$ cat src/rtl/simon_data_in_pkg.sv
// rtl/simon_data_in_pkg.sv - shared constants and state type for the SIMON input unpacker
package simon_data_in_pkg;
    localparam int N_DEF = 16;
    localparam logic [3:0] MODE_DEF = 4'h2;

    localparam int INFO_DIR = 4;
    localparam int INFO_KEY = 5;
    localparam int INFO_TWO = 7;

    function automatic int pkt_bytes(input int n);
        return n / 2 + 2;
    endfunction

    typedef enum logic [2:0] {
        S_WAIT,
        S_LOAD,
        S_KEY,
        S_SEND0,
        S_SEND1,
        S_ACK
    } state_t;
endpackage

$ cat src/rtl/simon_pkt_check.sv
// rtl/simon_pkt_check.sv - combinational header validation for an input packet
module simon_pkt_check
    import simon_data_in_pkg::*;
#(
    parameter logic [3:0] MODE = MODE_DEF
) (
    input  logic [7:0] info,
    input  logic [7:0] count,
    input  logic [7:0] expected,
    output logic       ok,
    output logic [2:0] reason
);
    // reason: [0] sequence count, [1] mode nibble, [2] wrong direction
    assign reason[0] = (count != expected);
    assign reason[1] = (info[3:0] != MODE);
    assign reason[2] = info[INFO_DIR];
    assign ok        = ~|reason;
endmodule

$ cat src/rtl/simon_data_in.sv
// rtl/simon_data_in.sv - input packet unpacker delivering key words or data blocks to the SIMON core
module simon_data_in
    import simon_data_in_pkg::*;
#(
    parameter int         N    = N_DEF,
    parameter logic [3:0] MODE = MODE_DEF
) (
    input  logic                          clk,
    input  logic                          nR,
    input  logic [pkt_bytes(N)*8-1:0]     in,
    input  logic                          donePKT,
    output logic                          readPKT,
    output logic [2*N-1:0]                inDATA,
    output logic [7:0]                    infoIN,
    output logic [7:0]                    countIN,
    output logic                          doneDATA,
    input  logic                          readDATA,
    output logic [4*N-1:0]                key,
    output logic                          loadKEY,
    output logic                          errPKT
);
    state_t         state;
    logic [7:0]     info_q;
    logic [7:0]     count_q;
    logic [4*N-1:0] data_q;
    logic [7:0]     exp_cnt;
    logic           hdr_ok;
    logic [2:0]     hdr_reason;

    simon_pkt_check #(.MODE(MODE)) u_check (
        .info     (info_q),
        .count    (count_q),
        .expected (exp_cnt),
        .ok       (hdr_ok),
        .reason   (hdr_reason)
    );

    always_ff @(posedge clk or negedge nR) begin
        if (!nR) begin
            state    <= S_WAIT;
            info_q   <= '0;
            count_q  <= '0;
            data_q   <= '0;
            exp_cnt  <= '0;
            readPKT  <= 1'b0;
            inDATA   <= '0;
            infoIN   <= '0;
            countIN  <= '0;
            doneDATA <= 1'b0;
            key      <= '0;
            loadKEY  <= 1'b0;
            errPKT   <= 1'b0;
        end else begin
            loadKEY <= 1'b0;
            errPKT  <= 1'b0;
            case (state)
                S_WAIT: begin
                    readPKT <= 1'b0;
                    if (donePKT) begin
                        {info_q, count_q, data_q} <= in;
                        state <= S_LOAD;
                    end
                end
                S_LOAD: begin
                    if (!hdr_ok) begin
                        errPKT  <= 1'b1;
                        readPKT <= 1'b1;
                        state   <= S_ACK;
                    end else begin
                        exp_cnt <= exp_cnt + 8'd1;
                        infoIN  <= info_q;
                        countIN <= count_q;
                        // Outputs are set on entry so they are valid in the first cycle of the next state
                        if (info_q[INFO_KEY]) begin
                            key     <= data_q;
                            loadKEY <= 1'b1;
                            state   <= S_KEY;
                        end else begin
                            inDATA   <= data_q[2*N-1:0];
                            doneDATA <= 1'b1;
                            state    <= S_SEND0;
                        end
                    end
                end
                S_KEY: begin
                    readPKT <= 1'b1;
                    state   <= S_ACK;
                end
                S_SEND0: begin
                    if (readDATA) begin
                        doneDATA <= 1'b0;
                        if (info_q[INFO_TWO]) begin
                            state <= S_SEND1;
                        end else begin
                            readPKT <= 1'b1;
                            state   <= S_ACK;
                        end
                    end
                end
                S_SEND1: begin
                    // First cycle here is the mandatory low gap between the two blocks
                    if (!doneDATA) begin
                        inDATA   <= data_q[4*N-1:2*N];
                        doneDATA <= 1'b1;
                    end else if (readDATA) begin
                        doneDATA <= 1'b0;
                        readPKT  <= 1'b1;
                        state    <= S_ACK;
                    end
                end
                S_ACK: begin
                    if (!donePKT) begin
                        readPKT <= 1'b0;
                        state   <= S_WAIT;
                    end
                end
                default: state <= S_WAIT;
            endcase
        end
    end
endmodule

$ cat config.mk
export PLATFORM = ihp-sg13g2
export DESIGN_NAME = simon_data_in
export DESIGN_NICKNAME = d
export VERILOG_FILES = /design/src/rtl/simon_data_in_pkg.sv /design/src/rtl/simon_pkt_check.sv /design/src/rtl/simon_data_in.sv
export SDC_FILE = /design/constraint.sdc
export NUM_CORES = 1
export LEC_CHECK = 0
export BUFFER_PORTS_ARGS = -buffer_cell sg13g2_buf_2
export CORE_UTILIZATION = 40
export CTS_CLUSTER_SIZE = 7
export DETAILED_ROUTE_END_ITERATION = 16
export SYNTH_ARGS = -nofsm -noshare
export SYNTH_HDL_FRONTEND = slang
export SYNTH_SLANG_ARGS = --single-unit
$ cat constraint.sdc
create_clock -name clk -period 2.21 [get_ports clk]
set_clock_uncertainty 0.1 [all_clocks]
set_input_delay 0.1105 -clock clk [delete_from_list [all_inputs] [get_ports clk]]
set_output_delay 0.1105 -clock clk [all_outputs]
set_load 0.02 [all_outputs]
# Word level (Yosys, flattened, before mapping)

Cells that the tools add are included.
W data, S select, Z words.

Register bits after elaboration: 207
Logic and storage cells: 75
Output and inout port bits: 116

Eq/ne operators: 17
Reduce and logical (&&, ||, !) cells: 12
Add/subtract/negate cells: 1
Multiplexer cells: 31
Bitwise logic cells: 1

Operators by type and width:

| cell                  | number |
|---|---|
| $mux W32              | 3 |
| $pmux W32 S2          | 1 |
| $mux W1               | 18 |
| $mux W3               | 6 |
| $ne A2 B2 Y1 const B  | 9 |
| $pmux W3 S6           | 1 |
| $add A8 B1 Y8 const B | 1 |
| $ne A8 B8 Y1          | 1 |
| $reduce_and A4 Y1     | 2 |
| $reduce_and A7 Y1     | 1 |
| $eq A3 B2 Y1 const B  | 2 |
| $eq A3 B3 Y1 const B  | 2 |
| $pmux W1 S6           | 1 |
| $reduce_bool A6 Y1    | 1 |
| $reduce_and A5 Y1     | 1 |
| $ne A4 B2 Y1 const B  | 1 |
| $reduce_and A2 Y1     | 2 |
| $eq A3 B1 Y1 const B  | 1 |
| $logic_not A3 Y1      | 1 |
| $pmux W1 S3           | 1 |
| $reduce_and A3 Y1     | 1 |
| $reduce_bool A3 Y1    | 1 |
| $reduce_or A3 Y1      | 1 |
| $ne A2 B1 Y1 const B  | 1 |
| other kinds (2)       | 2 |

# Longest topological paths before layout

Gate-level depths: netlist (run 1).

Depth in word-level cells: 4
Mapped depth: 8

# Hierarchy

From an unflattened synthesis (run 1), not the netlist that was laid out.

Cells, all modules: 546
Area, all modules: 15690.9 sq um

Modules (own cells, without submodules):

| module          | sequential area each (sq um) | area an instance (sq um) | cells each | times used |
|---|---|---|---|---|
| simon_data_in   | 10140.7                      | 15496.8                  | 529        | 1 |
| simon_pkt_check | 0.0                          | 194.1                    | 17         | 1 |

# Worst setup path after synthesis (run 1)

OpenSTA, ideal clock, no wires.

Path kind: flip-flop to flip-flop
Start: register info_q[4]
End: register inDATA[0]
Data required time: 1972 ps
Stages on the path, launching flop included: 8
Setup slack: 864 ps
Data arrival time: 1108 ps
Clock period less this slack: 1346 ps
Buffers on the path: 2
Path through: dfrbpq_1 -> nor4_2 -> nand4_1 -> nor4_1 -> buf_2 -> a21oi_2 -> buf_4 -> a221oi_1

Word-level cells in the longest chain between the ends: 3

RTL lines:

| element                            | line                  | source |
|---|---|---|
| start: declaration                 | simon_data_in.sv:23   | `logic [7:0] info_q;` |
| start signal: assignment           | simon_data_in.sv:60   | `{info_q, count_q, data_q} <= in;` |
| $reduce_or A3 Y1                   | simon_pkt_check.sv:17 | `assign ok = ~\|reason;` |
| $ne A2 B2 Y1 (no source line)      | --                    |  |
| $reduce_and A4 Y1 (no source line) | --                    |  |
| end signal: assignment             | simon_data_in.sv:79   | `inDATA <= data_q[2*N-1:0];` |
| end signal: assignment             | simon_data_in.sv:103  | `inDATA <= data_q[4*N-1:2*N];` |
| end: declaration                   | simon_data_in.sv:13   | `output logic [2*N-1:0] inDATA,` |

No other way between the ends.
A chain may end at the register's enable or synchronous reset.

# Worst setup path after layout (run 1)

Start: register exp_cnt[0]
End: register key[12]

Word-level cells in the longest chain between the ends: 4

RTL lines:

| element                            | line                  | source |
|---|---|---|
| start: declaration                 | simon_data_in.sv:26   | `logic [7:0] exp_cnt;` |
| start signal: assignment           | simon_data_in.sv:70   | `exp_cnt <= exp_cnt + 8'd1;` |
| $ne A8 B8 Y1                       | simon_pkt_check.sv:14 | `assign reason[0] = (count != expected);` |
| $reduce_or A3 Y1                   | simon_pkt_check.sv:17 |  |
| $not A1 Y1 (no source line)        | --                    |  |
| $reduce_and A3 Y1 (no source line) | --                    |  |
| end signal: assignment             | simon_data_in.sv:75   | `key <= data_q;` |
| end: declaration                   | simon_data_in.sv:18   | `output logic [4*N-1:0] key,` |

No other way between the ends.

==> results.txt, run 1 <==
----------------------------------------------------
[Clock network]
  Post-CTS setup-driven buffer insertion count ... 0
  TritonCTS clock tree ... done
  Clock H-tree levels ... 3
  Total clock buffers created by CTS ... 39
  Worst-path clk slew ... 0.02 ns
  Clk sinks ... 207
  Clock Path Buffers ... 3
  Clock tree root buffer cell ... sg13g2_buf_8
  Clock Latency Late Sink ... 0.29 ns

[Drt]
  Number of design rule violations left after detail routing ... 0
  Number of DRC markers in iteration 0 ... 254
  Post-detailed-route count of antenna-violating nets ... 0
  WL final ... 31300 µm
  Routed vias/inst ... 5.76
  Detailed Routing Iterations Pass 1 ... 4
  WL per Instance ... 31.7 µm
  Via count ... 5694

[Worst setup path]
  Depth of the worst register-to-register path ... 7
  Critical path capture point type ... register
  Arrival time of data at the critical path endpoint ... 1.96 ns
  Critical R2R Capture ... key[12]
  Setup CP Type ... register to register
  Startpoint of the worst register-to-register path ... exp_cnt[0]
  Required time of the critical path ... 2.28 ns
  Launching element type of the critical path ... register
  Worst-path fanout max ... 8
  Setup slack on the worst flop-to-flop path ... 0.32 ns

[Synth]
  Number of distinct library cells after synthesis ... 29
  Post-synth net total ... 699
  Cell area after synthesis ... 0.0153 mm²
  Average instance area after synthesis ... 24.8 µm²
  Syn Inst Count ... 615
  Post-synthesis register bit count ... 207
  Proportion of synthesized chip area in sequential cells ... 0.665
  Warnings from Yosys ... 1

[Cells and area]
  NumNets Final ... 1071
  Fraction of final layout cells with drive strength greater than 1 ... 0.253
  Diodes inserted ... 0
  Most common library cell in the layout ignoring fill and taps ... sg13g2_dfrbpq_1
  Sequential Area ... 0.0101 mm²
  Most used cells in the layout excluding fill and tap cells ... sg13g2_dfrbpq_1 (207), sg13g2_buf_2 (204), sg13g2_mux2_1 (153), sg13g2_dlygate4sd3_1 (83), sg13g2_buf_1 (77)
  Fill count ... 1887
  Total area of multi-input combinational cells ... 0.00442 mm²
  Area added between synthesis and finish ... 33.7%

[Die]
  Die area ... 0.0530 mm²
  DIE WIDTH ... 230 µm
  Standard cell core area ... 0.0376 mm²
  Tap cells ... 0
  Overall die height ... 230 µm
  Top-Level Pins ... 200
  Cell row count ... 51
  Starting Density ... 0.406

[Pwr]
  Max IR drop VDD ... 10.3 mV
  Power per Cell Area ... 624 mW/mm²
  Power Total ... 0.0127 W
  Reported leakage power ... 1250 nW

[Global route]
  Global-route total usage across every layer ... 0.0779
  Antenna violations before repair ... 0
  Largest net degree at the start of global routing ... 9
  GRT Residual Overflow ... 0
  Global-route wire length before repair ... 47000 µm
  Via count of the first global-routing pass ... 6390

[Timing]
  Final Critical Period ... 1.89 ns
  Setup repair after global routing missed its margin ... no
  Final Slew Violations ... 0
  TNS Setup ... 0 ns
  Final setup violation count ... 0
  Share of the clock period used by the worst path after layout ... 0.855
  Max_slew headroom ... 0.856
  Fmax ... 529 MHz
  Worst hold slack ... 0.175 ns
  Max-fanout violation count ... 0
  Slew at the pin with the worst max-slew slack ... 0.361 ns
  Count of endpoints failing hold in the final timing report ... 0

[Min path]
  Worst Hold End ... infoIN[2]
  Startpoint of the worst hold path ... infoIN[2]
  Min-delay worst type ... register to register
  Count of cells along the worst hold path ... 1

[Place]
  Number of I/O port buffers ... 199
  Placed wire-length estimate ... 23300 µm
  GP Congestion ... 0.533

[Job]
  Max Cap Viol ... 0

[Run status]
  Run status ... finished clean

----------------------------------------------------
-- layout make-up --
class	count	area share
inverter	69	0.0184
clock buffer	42	0.0827
multi-input combinational	305	0.216
sequential	207	0.497
timing repair buffer	365	0.185
-- through the flow --
step                      instance area (µm²)  cells  utilization  worst slack [ns]
after floorplan                         15300    615            -             0.864
after global placement                  17400    863        0.462             0.383
after detailed placement                17400    863        0.462             0.290
after CTS                               20400    988        0.543             0.259
after global routing                    20400    988        0.543             0.103
final                                   20400    988        0.543             0.321
-- worst max-delay path by stage --
stage                           from          to  slack [ns]  cells past startpoint
final                     exp_cnt[0]     key[12]        0.32                      7
after global routing       info_q[4]  inDATA[10]        0.10                      7
after CTS                 exp_cnt[0]   inDATA[8]        0.26                      7
after detailed placement  exp_cnt[0]     key[12]        0.29                      7
after global placement     info_q[4]     key[12]        0.38                      7
after floorplan            info_q[4]   inDATA[0]        0.86                      7
-- layer usage --
layer | track usage | wire length, µm
Metal4 | 0.000578 | 315
Metal3 | 0.129 | 14600
Metal5 | 0 | 0
Metal2 | 0.188 | 16400
-- flip-flops by register name, indices dropped and copies added, names as in the netlist --
name      cells
countIN       8
count_q       8
data_q       64
doneDATA      1
errPKT        1
exp_cnt       8
inDATA       32
infoIN        8
info_q        8
key          64
loadKEY       1
readPKT       1
state         3
-- kinds of logic after synthesis --
family	Yosys count	synth area share
DFF	207	0.665
muxes	153	0.182
AOI/OAI and AO/OA	51	0.0436
xor gates and xnor gates	16	0.0152
buffers and inverters	103	0.0458
and+or+nand+nor	85	0.0486
-- report_power, final --
| part | total, W | internal [W] | switching, W |
|---|---|---|---|
| combinational | 0.00200 | 0.00106 | 0.000942 |
| sequential | 0.00717 | 0.00662 | 0.000545 |
| clock | 0.00357 | 0.00243 | 0.00114 |
| total | 0.0127 | 0.0101 | 0.00263 |
-- synthesized netlist by cell type --
master / number / area share
sg13g2_inv_1: 69 / 0.025
sg13g2_xor2_1: 4 / 0.0038
sg13g2_nand3_1: 5 / 0.0030
sg13g2_a21o_1: 1 / 0.00083
sg13g2_mux2_1: 153 / 0.18
sg13g2_buf_4: 9 / 0.0086
sg13g2_nand2b_1: 4 / 0.0024
sg13g2_nor3_1: 3 / 0.0018
sg13g2_buf_2: 6 / 0.0036
sg13g2_and4_1: 1 / 0.00095
sg13g2_a22oi_1: 2 / 0.0014
sg13g2_nor3_2: 1 / 0.0011
sg13g2_nor2b_1: 7 / 0.0042
sg13g2_or2_1: 3 / 0.0018
sg13g2_nor4_1: 2 / 0.0014
sg13g2_dfrbpq_1: 207 / 0.66
sg13g2_a21oi_2: 1 / 0.00095
sg13g2_o21ai_1: 8 / 0.0048
sg13g2_nor4_2: 1 / 0.0014
sg13g2_and2_1: 3 / 0.0018
sg13g2_a21oi_1: 4 / 0.0024
sg13g2_xnor2_1: 12 / 0.011
sg13g2_or4_1: 2 / 0.0019
sg13g2_and3_1: 3 / 0.0025
sg13g2_buf_1: 19 / 0.0090
sg13g2_nand2_1: 7 / 0.0033
sg13g2_nor2_1: 40 / 0.019
sg13g2_a221oi_1: 35 / 0.033
sg13g2_nand4_1: 3 / 0.0021
-- timing repair --
action | CTS | global route
endpoints found under the hold margin | 84 | 0
hold buffers | 83 | 0
resized for setup | 0 | 0
-- critical path, stage by stage (launching register included) --
cell	delay, ns
sg13g2_dfrbpq_1	0.24
sg13g2_xnor2_1	0.12
sg13g2_nand4_1	0.30
sg13g2_nor3_2	0.31
sg13g2_nand2_1	0.12
sg13g2_buf_1	0.19
sg13g2_buf_1	0.22
sg13g2_mux2_1	0.18
(Power assumes the default switching activity.)
==> run 2, diff against run 1 <==
- CORE_UTILIZATION: 40 -> 31
==> run 2 against run 1 <==
  * Via count grew 0.97%
  * Sequential power about the same
  * Cell area is essentially flat
  * Clock power barely moved
  * Critical endpoint is now key[51]
  * Register-to-register slack improved by 0.05 ns
  * Global-route usage is 1.3 points lower
  * Die area up 24%
  * Power hardly changed
  * Final cell count unchanged
  * Non-clock buffer count did not move
==> results.txt, run 2 (synthesis gave the netlist of run 1 again) <==
----------------------------------------------------
[Die]
  Cell row count ... 58 (+14%)
  Starting Density ... 0.314 (-0.0916)
  DIE WIDTH ... 257 µm (+12%)
  Die area ... 0.0660 mm² (+24%)
  Tap cells ... 0 (unchanged)
  Overall die height ... 257 µm (+12%)
  Standard cell core area ... 0.0485 mm² (+29%)
  Top-Level Pins ... 200 (unchanged)

[Global route]
  Via count of the first global-routing pass ... 6486 (+1.5%)
  Global route hottest layer ... Metal2
  Global-route wire length before repair ... 48400 µm (+3.1%)
  Metal2 Use GR ... 0.153 (-0.0345)
  GRT Residual Overflow ... 0 (unchanged)
  Antenna violations before repair ... 0 (unchanged)
  Global Route Metal4 Usage ... 0 (-0.000578)
  Metal3 Track Usage GR ... 0.110 (-0.0188)
  Largest net degree at the start of global routing ... 9 (unchanged)
  Global-route total usage across every layer ... 0.0648 (-0.0130)

[Worst setup path]
  Worst-path fanout max ... 8 (unchanged)
  Setup CP Type ... register to register
  Arrival time of data at the critical path endpoint ... 1.90 ns (-0.06 ns)
  Startpoint of the worst register-to-register path ... exp_cnt[0]
  Required time of the critical path ... 2.28 ns (about the same)
  Launching element type of the critical path ... register
  Critical path destination ... key[51]
  Critical R2R Capture ... key[51]
  Critical path capture point type ... register
  Depth of the worst register-to-register path ... 7 (unchanged)
  Startpoint of the worst setup timing path ... exp_cnt[0]
  Setup slack on the worst flop-to-flop path ... 0.37 ns (+0.05 ns)

[Cells and area]
  Fraction of final layout cells with drive strength greater than 1 ... 0.259 (+0.00607)
  Most common library cell in the layout ignoring fill and taps ... sg13g2_buf_2
  Sequential Area ... 0.0101 mm² (unchanged)
  Total area of multi-input combinational cells ... 0.00442 mm² (unchanged)
  Area added between synthesis and finish ... 33.8% (about the same)
  NumNets Final ... 1071 (unchanged)
  Most used cells in the layout excluding fill and tap cells ... sg13g2_buf_2 (209), sg13g2_dfrbpq_1 (207), sg13g2_mux2_1 (153), sg13g2_dlygate4sd3_1 (82), sg13g2_buf_1 (72)
  Largest registers ... data_q x64, key x64, inDATA x32
  Diodes inserted ... 0 (unchanged)
  Fill count ... 2769 (+47%)
  Utilization after layout ... 0.421 (-0.122)

[Timing]
  Slew at the pin with the worst max-slew slack ... 0.316 ns (-0.0445 ns)
  Share of the clock period used by the worst path after layout ... 0.832 (-0.0233)
  TNS Setup ... 0 ns (unchanged)
  Max-fanout violation count ... 0 (unchanged)
  Max_slew headroom ... 0.874 (+0.0177)
  Final Slew Violations ... 0 (unchanged)
  Count of endpoints failing hold in the final timing report ... 0 (unchanged)
  Setup repair after global routing missed its margin ... no
  Final Critical Period ... 1.84 ns (-0.0515 ns)
  Final setup violation count ... 0 (unchanged)
  Fmax ... 544 MHz (+2.8%)

[Clock network]
  Clk sinks ... 207 (unchanged)
  Clock H-tree levels ... 3 (unchanged)
  Clock tree root buffer cell ... sg13g2_buf_8
  TritonCTS clock tree ... done
  Clock Latency Late Sink ... 0.29 ns (about the same)
  Worst-path clk slew ... 0.02 ns (about the same)
  Clock Path Buffers ... 3 (unchanged)
  Total clock buffers created by CTS ... 39 (unchanged)
  Post-CTS setup-driven buffer insertion count ... 0 (unchanged)

[Pwr]
  Max IR drop VDD ... 4.26 mV (-59%)
  Power per Cell Area ... 624 mW/mm² (about the same)
  Reported leakage power ... 1940 nW (+54%)

[Drt]
  Detailed Routing Iterations Pass 1 ... 4 (unchanged)
  Number of design rule violations left after detail routing ... 0 (unchanged)
  WL final ... 32500 µm (+3.7%)
  Post-detailed-route count of antenna-violating nets ... 0 (unchanged)
  Number of DRC markers in iteration 0 ... 260 (+2.4%)
  Via count ... 5749 (+0.97%)
  WL per Instance ... 32.9 µm (+3.7%)
  Routed vias/inst ... 5.82 (+0.97%)

[Min path]
  Min-delay worst type ... input port to asynchronous set/reset pin

[Place]
  Placed wire-length estimate ... 24400 µm (+4.7%)
  GP Congestion ... 0.530 (-0.60%)
  Number of I/O port buffers ... 199 (unchanged)

[Job]
  Max Cap Viol ... 0 (unchanged)

[Run status]
  Run status ... finished clean

----------------------------------------------------
==> run 2: cell types whose count changed in the layout (fill, tap and decap cells not counted) <==
cell	change
sg13g2_buf_1	-5
sg13g2_buf_2	+5
sg13g2_buf_8	+1
sg13g2_dlygate4sd3_1	-1
==> run 2: per-layer routing <==
| layer | routed length [µm] | up-vias |
|---|---|---|
| Metal5 | 0 | - |
| Metal4 | 253 | 0 |
| Metal3 | 15100 | 49 |
| Metal2 | 17200 | 2664 |
| Metal1 | - | 3036 |
==> run 2: repair_timing <==
action,CTS,global route
hold endpoints to repair,85,0
hold buffers,82,0
gates resized for setup,0,0
==> run 2: stage by stage <==
step           cell area [µm²]  total power, W  cells  setup WS (ns)  hold WS, ns
6_report                 20400          0.0127    988          0.372       0.0857
3_5_place_dp             17400         0.00913    864          0.324        0.166
5_1_grt                  20400          0.0133    988          0.165       0.0726
2_1_floorplan            15300         0.00829    615          0.864        0.108
4_1_cts                  20400          0.0128    988          0.310       0.0789
3_3_place_gp             17400         0.00910    864          0.397        0.165
==> run 2: layout make-up <==
class | count | area share
Timing Repair Buffer | 365 | 0.186
Clock buffer | 42 | 0.0827
Sequential cell | 207 | 0.497
Multi-Input combinational cell | 305 | 0.216
Inverter | 69 | 0.0184
==> run 2: worst min path at each step <==
| stage | start | end | slack [ns] | cells after the start |
|---|---|---|---|---|
| finish | nR | exp_cnt[6] | 0.09 | 2 |
| CTS | nR | exp_cnt[6] | 0.08 | 2 |
| global route | nR | exp_cnt[6] | 0.07 | 2 |
| global placement | infoIN[3] | infoIN[3] | 0.17 | 1 |
| floorplan | nR | countIN[0] | 0.11 | 0 |
| detailed placement | infoIN[4] | infoIN[4] | 0.17 | 1 |
==> run 2: critical path, cell delays in order (launching register included) <==
cell and delay, ns:
sg13g2_dfrbpq_1 0.22, sg13g2_xnor2_1 0.12, sg13g2_nand4_1 0.29, sg13g2_nor3_2 0.30, sg13g2_nand2_1 0.13, sg13g2_buf_2 0.17
sg13g2_buf_1 0.21, sg13g2_mux2_1 0.18
==> run 2: where the power goes <==
group / internal, W / switching [W] / total, W
clock network: 0.00243 / 0.00115 / 0.00358
registers: 0.00662 / 0.000530 / 0.00715
logic: 0.00106 / 0.000942 / 0.00200
